`src/rtl/text_pixel_gen.sv`:
```
// Text-mode pixel generator: latches VRAM character and attribute bytes on an
// 8-cycle phase schedule, fetches the font row and shifts out 8 coloured
// pixels per character cell onto a 6-bit RGB DAC.
module text_pixel_gen #(
  parameter int unsigned BLINK_BIT = 4
) (
  input  logic        clk,
  input  logic        nrst,
  input  logic        v_active_i,
  input  logic        h_begin_active_i,
  input  logic        h_end_active_i,
  input  logic [3:0]  v_count_i,
  input  logic        v_sync_i,
  input  logic [7:0]  vram_data_i,
  input  logic [7:0]  font_data_i,
  output logic [11:0] font_addr_o,
  output logic [1:0]  red_o,
  output logic [1:0]  green_o,
  output logic [1:0]  blue_o
);

  localparam int unsigned FrameW = BLINK_BIT + 1;

  logic              active_q, active_d;
  logic [2:0]        count_q, count_d;
  logic [7:0]        char_q, char_d;
  logic [7:0]        font_q, font_d;
  logic [7:0]        shift_q, shift_d;
  logic [3:0]        fg_q, fg_d;
  logic [2:0]        bg_q, bg_d;
  logic              blink_q, blink_d;
  logic [3:0]        pix_left_q, pix_left_d;
  logic [FrameW-1:0] frame_cnt_q, frame_cnt_d;
  logic              v_sync_q;
  logic [5:0]        rgb_q, rgb_d;

  logic load;
  logic pix_on;

  // Phase counter: starts at 2 so the char/attr latch points line up with
  // the readout stage's address schedule.
  always_comb begin
    active_d = active_q;
    count_d  = count_q;
    if (!active_q) begin
      if (h_begin_active_i && v_active_i) begin
        active_d = 1'b1;
        count_d  = 3'd2;
      end
    end else begin
      count_d = count_q + 3'd1;
      if (h_end_active_i) begin
        active_d = 1'b0;
      end
    end
  end

  assign load = active_q && (count_q == 3'd7);

  // Character/font latches and the pixel shifter; a load wins over a shift.
  always_comb begin
    char_d     = char_q;
    font_d     = font_q;
    shift_d    = shift_q;
    fg_d       = fg_q;
    bg_d       = bg_q;
    blink_d    = blink_q;
    pix_left_d = pix_left_q;
    if (active_q && (count_q == 3'd3)) begin
      char_d = vram_data_i;
    end
    if (active_q && (count_q == 3'd6)) begin
      font_d = font_data_i;
    end
    if (load) begin
      shift_d    = font_q;
      fg_d       = vram_data_i[3:0];
      bg_d       = vram_data_i[6:4];
      blink_d    = vram_data_i[7];
      pix_left_d = 4'd8;
    end else if (pix_left_q != 4'd0) begin
      shift_d    = {shift_q[6:0], 1'b0};
      pix_left_d = pix_left_q - 4'd1;
    end
  end

  // Frame counter advances on each rising edge of vertical sync.
  always_comb begin
    frame_cnt_d = frame_cnt_q;
    if (v_sync_i && !v_sync_q) begin
      frame_cnt_d = frame_cnt_q + FrameW'(1);
    end
  end

  assign pix_on = shift_q[7] & ~(blink_q & frame_cnt_q[BLINK_BIT]);

  // Colour select: foreground carries intensity into each channel LSB,
  // background is always low intensity; blank once the shifter is empty.
  always_comb begin
    rgb_d = 6'd0;
    if (pix_left_q != 4'd0) begin
      if (pix_on) begin
        rgb_d = {fg_q[2], fg_q[3], fg_q[1], fg_q[3], fg_q[0], fg_q[3]};
      end else begin
        rgb_d = {bg_q[2], 1'b0, bg_q[1], 1'b0, bg_q[0], 1'b0};
      end
    end
  end

  // State registers with synchronous active-low reset.
  always_ff @(posedge clk) begin
    if (!nrst) begin
      active_q    <= 1'b0;
      count_q     <= 3'd0;
      char_q      <= 8'd0;
      font_q      <= 8'd0;
      shift_q     <= 8'd0;
      fg_q        <= 4'd0;
      bg_q        <= 3'd0;
      blink_q     <= 1'b0;
      pix_left_q  <= 4'd0;
      frame_cnt_q <= '0;
      v_sync_q    <= 1'b0;
      rgb_q       <= 6'd0;
    end else begin
      active_q    <= active_d;
      count_q     <= count_d;
      char_q      <= char_d;
      font_q      <= font_d;
      shift_q     <= shift_d;
      fg_q        <= fg_d;
      bg_q        <= bg_d;
      blink_q     <= blink_d;
      pix_left_q  <= pix_left_d;
      frame_cnt_q <= frame_cnt_d;
      v_sync_q    <= v_sync_i;
      rgb_q       <= rgb_d;
    end
  end

  assign font_addr_o = {char_q, v_count_i};
  assign red_o       = rgb_q[5:4];
  assign green_o     = rgb_q[3:2];
  assign blue_o      = rgb_q[1:0];

endmodule

```
`config.mk`:
```
export PLATFORM = ihp-sg13g2
export DESIGN_NAME = text_pixel_gen
export DESIGN_NICKNAME = d
export VERILOG_FILES = /design/src/rtl/text_pixel_gen.sv
export SDC_FILE = /design/constraint.sdc
export NUM_CORES = 1
export LEC_CHECK = 0
export ABC_CLOCK_PERIOD_IN_PS = 1300
export BUFFER_PORTS_ARGS = -buffer_cell sg13g2_buf_2
export CAP_MARGIN = 20
export CORE_MARGIN = 20
export CORE_UTILIZATION = 55
export CTS_BUF_LIST = sg13g2_buf_4 sg13g2_buf_8
export DETAILED_ROUTE_END_ITERATION = 6
export GPL_TIMING_DRIVEN = 0
export PLACE_DENSITY = 0.87
export SLEW_MARGIN = 20
export SYNTH_ARGS = -nofsm -noshare
export SYNTH_HDL_FRONTEND = slang
export SYNTH_SLANG_ARGS = --single-unit
```
`constraint.sdc`:
```
create_clock -name clk -period 1.3 [get_ports clk]
set_clock_uncertainty 0.1 [all_clocks]
set_input_delay 0.065 -clock clk [delete_from_list [all_inputs] [get_ports clk]]
set_output_delay 0.065 -clock clk [all_outputs]
set_load 0.02 [all_outputs]
```
==> results of run 1 <==
registers in the layout (all words and copies together), names as in the netlist:
register	cells
char_q	8
font_q	8
shift_q	8
frame_cnt_q	5
fg_q	4
pix_left_q	4
rgb_q	4
bg_q	3
count_q	3
active_q	1
blink_q	1
v_sync_q	1
repair_timing:
action,in CTS,in global routing
hold buffers,12,5
gates resized for setup,2,5
endpoints found under the hold margin,14,6
endpoints found under the setup margin,10,14
power by group through the flow:
stage | Combinational, W | Clock [W] | Sequential, W
5_1_grt | 0.000383 | 0.000672 | 0.00218
3_5_place_dp | 0.000304 | 0 | 0.00220
2_1_floorplan | 0.000228 | 0 | 0.00220
4_1_cts | 0.000328 | 0.000616 | 0.00217
6_report | 0.000346 | 0.000603 | 0.00218
3_3_place_gp | 0.000283 | 0 | 0.00220
worst max-delay path, cell delays in order (launching register included):
cell,delay [ns]
dfrbpq_1,0.22
nand4_1,0.14
buf_4,0.11
buf_4,0.11
buf_8,0.09
buf_2,0.11
and2_1,0.09
a22oi_1,0.08
nor2b_1,0.04
cell families after synthesis:
kind of cell / after synthesis / synth area share (%)
simple gates: 79 / 17.1
flops: 50 / 58.8
mux: 30 / 13.3
compound gates: 23 / 5.14
buf+inv: 16 / 3.40
xor+xnor: 6 / 2.09
other cells: 1 / 0.174
cell usage after synthesis (all sizes together):
library cell  instances
xor2                  2
o21ai                11
nor4                  1
nand2b                5
nor2b                 5
nor2                 17
nand3                 3
nand4                 3
nor3                  2
buf                  13
inv                   3
mux2                 30
a22oi                 1
or3                   1
xnor2                 4
and2                 33
dfrbpq               50
nand2                 8
and3                  1
a21o                  1
tiehi                 1
a21oi                10
how the worst min path moves through the flow:
stage,end,start,cells after the start,slack (ns)
6_report,char_q[6],vram_data_i[6],3,0.01
5_1_grt,char_q[6],vram_data_i[6],3,0.002
4_1_cts,fg_q[1],vram_data_i[1],3,0.001
3_5_place_dp,v_sync_q,v_sync_i,2,0.13
3_3_place_gp,v_sync_q,v_sync_i,2,0.12
2_1_floorplan,v_sync_q,v_sync_i,1,0.05
metal layers:
| metal | vias up | global-route usage, % |
|---|---|---|
| Metal1 | 921 | - |
| Metal2 | 757 | 18.2 |
| Metal3 | 16 | 9.07 |
| Metal4 | 0 | 0 |
| Metal5 | - | 0 |
through the flow:
step | TNS (ns) | total power (W) | instance area, sq um | util [%] | setup slack (ns)
2_1_floorplan | 0 | 0.00242 | 4520 | - | 0.184
3_3_place_gp | 0 | 0.00248 | 4870 | 67.7 | 0.0556
3_5_place_dp | -0.459 | 0.00251 | 4920 | 68.5 | -0.0840
4_1_cts | 0 | 0.00312 | 5290 | 73.6 | 0.0171
5_1_grt | 0 | 0.00323 | 5380 | 74.9 | 0.0372
6_report | 0 | 0.00312 | 5380 | 74.9 | 0.114
layout make-up:
cell class | instances | area (sq um)
Clock inverter | 6 | 32.7
Tie cell | 50 | 363
Sequential cell | 50 | 2450
Timing Repair Buffer | 63 | 693
Clock buffer | 9 | 131
Buffer | 13 | 125
Inverter | 3 | 16.3
Fill cell | 291 | 1800
Multi-Input combinational cell | 138 | 1570
==> flow_summary_export.csv, run 1 <==
group,metric,value,unit
global_route,grt_pass1_vias,1829,
clock_tree,path_clk_slew,0.05,ns
power_and_ir_drop,swShare,16.9,%
sta,slew_violations,0,
global_route,gr-total-overflow,0,
worst_setup_path,worstPathArrival,1.20,ns
clock_tree,postCtsSetupBuffers,0,
global_route,grtUsageTotal,6.52,%
global_route,grt_first_pass_wirelength,11500,um
power_and_ir_drop,seq_power_share,69.6,%
hold_path,hp-class,"in -> reg",
placed_design,gp_congestion,0.520,
logic_synthesis,synth_area_leaders,"dfrbpq_1 (59%), mux2_1 (10%), and2_1 (7.2%)",
clock_tree,numCtsBuffers,9,
sta,fmax,843,MHz
logic_synthesis,syn_area_per_cell,20.3,sq um
clock_tree,clockBufferDepth,2,
worst_setup_path,cp-endpoint,"shift_q[0]",
logic_synthesis,ys_types,25,
clock_tree,insertion_delay,0.23,ns
sta,relSlewSlack,85.7,%
sta,period_minus_slack,1.19,ns
sta,worst_hold_slack,0.0109,ns
route,wirelength_metal2,4260,um
clock_tree,cts_sinks,50,
floorplan,start_util,58.0,%
worst_setup_path,end_kind,"register",
floorplan,die_x,127,um
worst_setup_path,r2r-end,"shift_q[0]",
worst_setup_path,r2r_setup_slack,0.11,ns
placed_design,dp_hpwl,5360,um
placed_design,place_inst,300,
floorplan,rows,22,
power_and_ir_drop,leakage,149,nW
sta,min_period_over_period,91.2,%
cells_and_area,final_nets,354,
worst_setup_path,regToRegStartpoint,"count_q[2]",
route,drcViolationCount,0,
job,max-cap-violations,0,
worst_setup_path,path_class,"reg -> reg",
clock_tree,htreeDepth,3,
route,wl_metal3,2950,um
run_status,status,"finished, final reports clean",
power_and_ir_drop,powerDensity,581,nW/um^2
route,routedWlPerCell,22.1,um
power_and_ir_drop,p_clk_share,19.3,%
cells_and_area,final_cell_mix,"tiehi (50), dfrbpq_1 (48), buf_2 (41), and2_1 (33), mux2_1 (24)",
sta,worst_pin_slew,0.358,ns
route,drt_pass1_iterations,4,
cells_and_area,syn_to_final_growth,29.2,%
power_and_ir_drop,switchingPower,0.000527,W
sta,setup_viol,0,
global_route,grt_max_degree,9,
worst_setup_path,critPathLaunch,"count_q[2]",
logic_synthesis,syn_inst,205,
cells_and_area,antenna_cells,0,
route,routed-wl-metal4,129,um
logic_synthesis,yosys.area.top_type,"dfrbpq_1",
global_route,antenna_found_initial,0,
floorplan,die-height,127,um
cells_and_area,instances_no_fill,332,
worst_setup_path,required,1.32,ns
sta,rsz0062_at_grt,"false",
route,top_layer,"Metal4",
floorplan,die-area,16100,sq um
floorplan,tap-cell-count,0,
worst_setup_path,start_kind,"register",
logic_synthesis,yosys_warnings,1,
logic_synthesis,yosysSeqAreaShare,58.8,%
sta,hold_viol_final,0,
logic_synthesis,synth_area,4170,sq um
logic_synthesis,synth_top_area_share,58.8,%
worst_setup_path,reg2reg_depth,8,
clock_tree,cts_root_buffer,"buf_4",
placed_design,io_buffers,38,
route,routed_wl,7340,um
floorplan,ios,44,
floorplan,coreArea,7190,sq um
clock_tree,cts_tree,"done",
power_and_ir_drop,intPower,0.00260,W
route,route.antenna.remaining_nets,0,
sta,drv_fanout,0,
power_and_ir_drop,peakVddDrop,4.62,mV
route,via_count,1694,
route,drt_iter0_drc,77,
logic_synthesis,synth_seq_cells,50,
route,drt-vias-per-instance,5.10,
worst_setup_path,path_max_fanout,8,
cells_and_area,drive_above_1_share,19.6,%
power_and_ir_drop,combPwrFrac,11.1,%
cells_and_area,final_common_cell,"tiehi",
Note: power is estimated with default switching activity, not from simulation.
==> run 2: changes to the inputs <==
Settings changed: CTS_BUF_LIST sg13g2_buf_4 sg13g2_buf_8 to sg13g2_buf_8.
==> flow_summary_export.csv, run 2 (synthesis results as in run 1) <==
group,metric,value,unit
run_status,status,"finished, final reports clean",
job,max-cap-violations,0,
cells_and_area,instances_no_fill,317,
worst_setup_path,cp_num_buf_inv,4,
sta,hold_viol_final,0,
route,via_count,1626,
power_and_ir_drop,powerDensity,652,nW/um^2
floorplan,ios,44,
sta,relSlewSlack,86.0,%
cells_and_area,syn_to_final_growth,25.3,%
route,routed_wl,6820,um
placed_design,place_inst,300,
cells_and_area,final.fill_count,318,
placed_design,dp_hpwl,5360,um
sta,drv_fanout,0,
worst_setup_path,worstPathArrival,1.15,ns
cells_and_area,final_nets,339,
clock_tree,cts_sinks,50,
worst_setup_path,cp_slowest_cell,"dfrbpq_1",
clock_tree,numCtsBuffers,9,
route,drt_iter0_drc,92,
global_route,antenna_found_initial,0,
floorplan,die-area,16100,sq um
worst_setup_path,end_kind,"register",
sta,setup_viol,0,
clock_tree,cts_tree,"done",
cells_and_area,antenna_cells,0,
placed_design,io_buffers,38,
cells_and_area,reg_top3,"char_q: 8 flops, font_q: 8 flops, shift_q: 8 flops",
worst_setup_path,start_kind,"register",
route,drt-vias-per-instance,5.13,
sta,worst_pin_slew,0.352,ns
global_route,grtUsageTotal,6.24,%
floorplan,start_util,58.0,%
sta,rsz0062_at_grt,"false",
clock_tree,clockBufferDepth,2,
global_route,grt_pass1_vias,1753,
route,route.antenna.remaining_nets,0,
placed_design,gp_congestion,0.520,
cells_and_area,final_cell_mix,"tiehi (50), dfrbpq_1 (48), buf_2 (41), and2_1 (33), mux2_1 (24)",
sta,fmax,841,MHz
clock_tree,htreeDepth,3,
global_route,grt_max_degree,9,
cells_and_area,drive_above_1_share,20.5,%
route,drcViolationCount,0,
power_and_ir_drop,peakVddDrop,5.49,mV
worst_setup_path,cpPeakStageDelay,0.22,ns
worst_setup_path,crit_chain,"nand4_1 -> buf_4 -> buf_4 -> buf_8 -> buf_2 -> and2_1 -> a22oi_1 -> nor2b_1",
floorplan,coreArea,7190,sq um
sta,min_period_over_period,91.4,%
global_route,gr-total-overflow,0,
power_and_ir_drop,leakage,154,nW
clock_tree,postCtsSetupBuffers,0,
floorplan,tap-cell-count,0,
route,routedWlPerCell,21.5,um
clock_tree,insertion_delay,0.17,ns
worst_setup_path,path_class,"reg -> reg",
route,drt_pass1_iterations,4,
floorplan,die_x,127,um
worst_setup_path,required,1.26,ns
hold_path,hp-class,"in -> reg",
sta,period_minus_slack,1.19,ns
sta,slew_violations,0,
cells_and_area,final_common_cell,"tiehi",
global_route,grt_first_pass_wirelength,10900,um
cells_and_area,fin_util,72.6,%
clock_tree,path_clk_slew,0.03,ns
worst_setup_path,cp_common_cell,"buf_4",
floorplan,rows,22,
sta,final.setup.tns,0,ns
worst_setup_path,path_delay_family,"buffers and inverters",
floorplan,die-height,127,um
worst_setup_path,path_max_fanout,8,
clock_tree,cts_root_buffer,"buf_8",
-- run 2: cell types whose count changed in the layout (fill, tap and decap cells not counted) --
cell	change
buf_4	-9
buf_8	+9
dlygate4sd3_1	-15
-- run 2: timing repair --
action                     4_1_cts  5_1_grt
hold endpoints to repair         4        0
resized for setup                2        5
setup endpoints to repair       10       12
hold buffers                     2        0
-- run 2: worst paths after layout --
check            startpoint          to  slack [ns]  cells after the start
max              count_q[2]  shift_q[0]        0.11                      8
min          h_end_active_i    active_q        0.01                      3
max reg2reg      count_q[2]  shift_q[0]        0.11                      8
min reg2reg         fg_q[3]    rgb_q[0]        0.18                      2
-- run 2: through the flow --
stage                     area (sq um)  power, W  hold WS [ns]  setup WS, ns
final                             5220   0.00340       0.00986         0.111
after CTS                         5210   0.00341       0.00347        0.0229
after floorplan                   4520   0.00242        0.0515         0.184
after detailed placement          4920   0.00251         0.128       -0.0840
after global placement            4870   0.00248         0.122        0.0556
after global routing              5220   0.00351       0.00646        0.0369
-- run 2: worst min-delay path, delay by kind of cell --
| family | cells | cell delay (ns) |
|---|---|---|
| and+or+nand+nor | 1 | 0.07 |
| buffers and inverters | 1 | 0.05 |
| AOI/OAI and AO/OA | 1 | 0.06 |
-- run 2: cell type report --
| cell class | count | area, sq um | area share (%) |
|---|---|---|---|
| buffer | 13 | 125 | 2.40 |
| inverter | 3 | 16.3 | 0.313 |
| timing repair buffer | 48 | 448 | 8.59 |
| clock inverter | 6 | 32.7 | 0.626 |
| multi-input combinational | 138 | 1570 | 30.0 |
| tie | 50 | 363 | 6.95 |
| sequential | 50 | 2450 | 47.0 |
| clock buffer | 9 | 212 | 4.07 |
-- run 2: report_power, final --
group | switching (W) | internal, W
clock | 0.000378 | 0.000523
combinational | 0.000155 | 0.000160
sequential | 0.0000322 | 0.00215
-- run 2: metal layers --
metal / routed length (um) / part of all wire [%] / GRT usage (%) / up-vias
Metal1: - / - / - / 897
Metal2: 3960 / 58 / 17.5 / 707
Metal3: 2740 / 40 / 8.65 / 22
Metal4: 112 / 1.6 / 0 / 0
Metal5: 0 / 0 / 0 / -
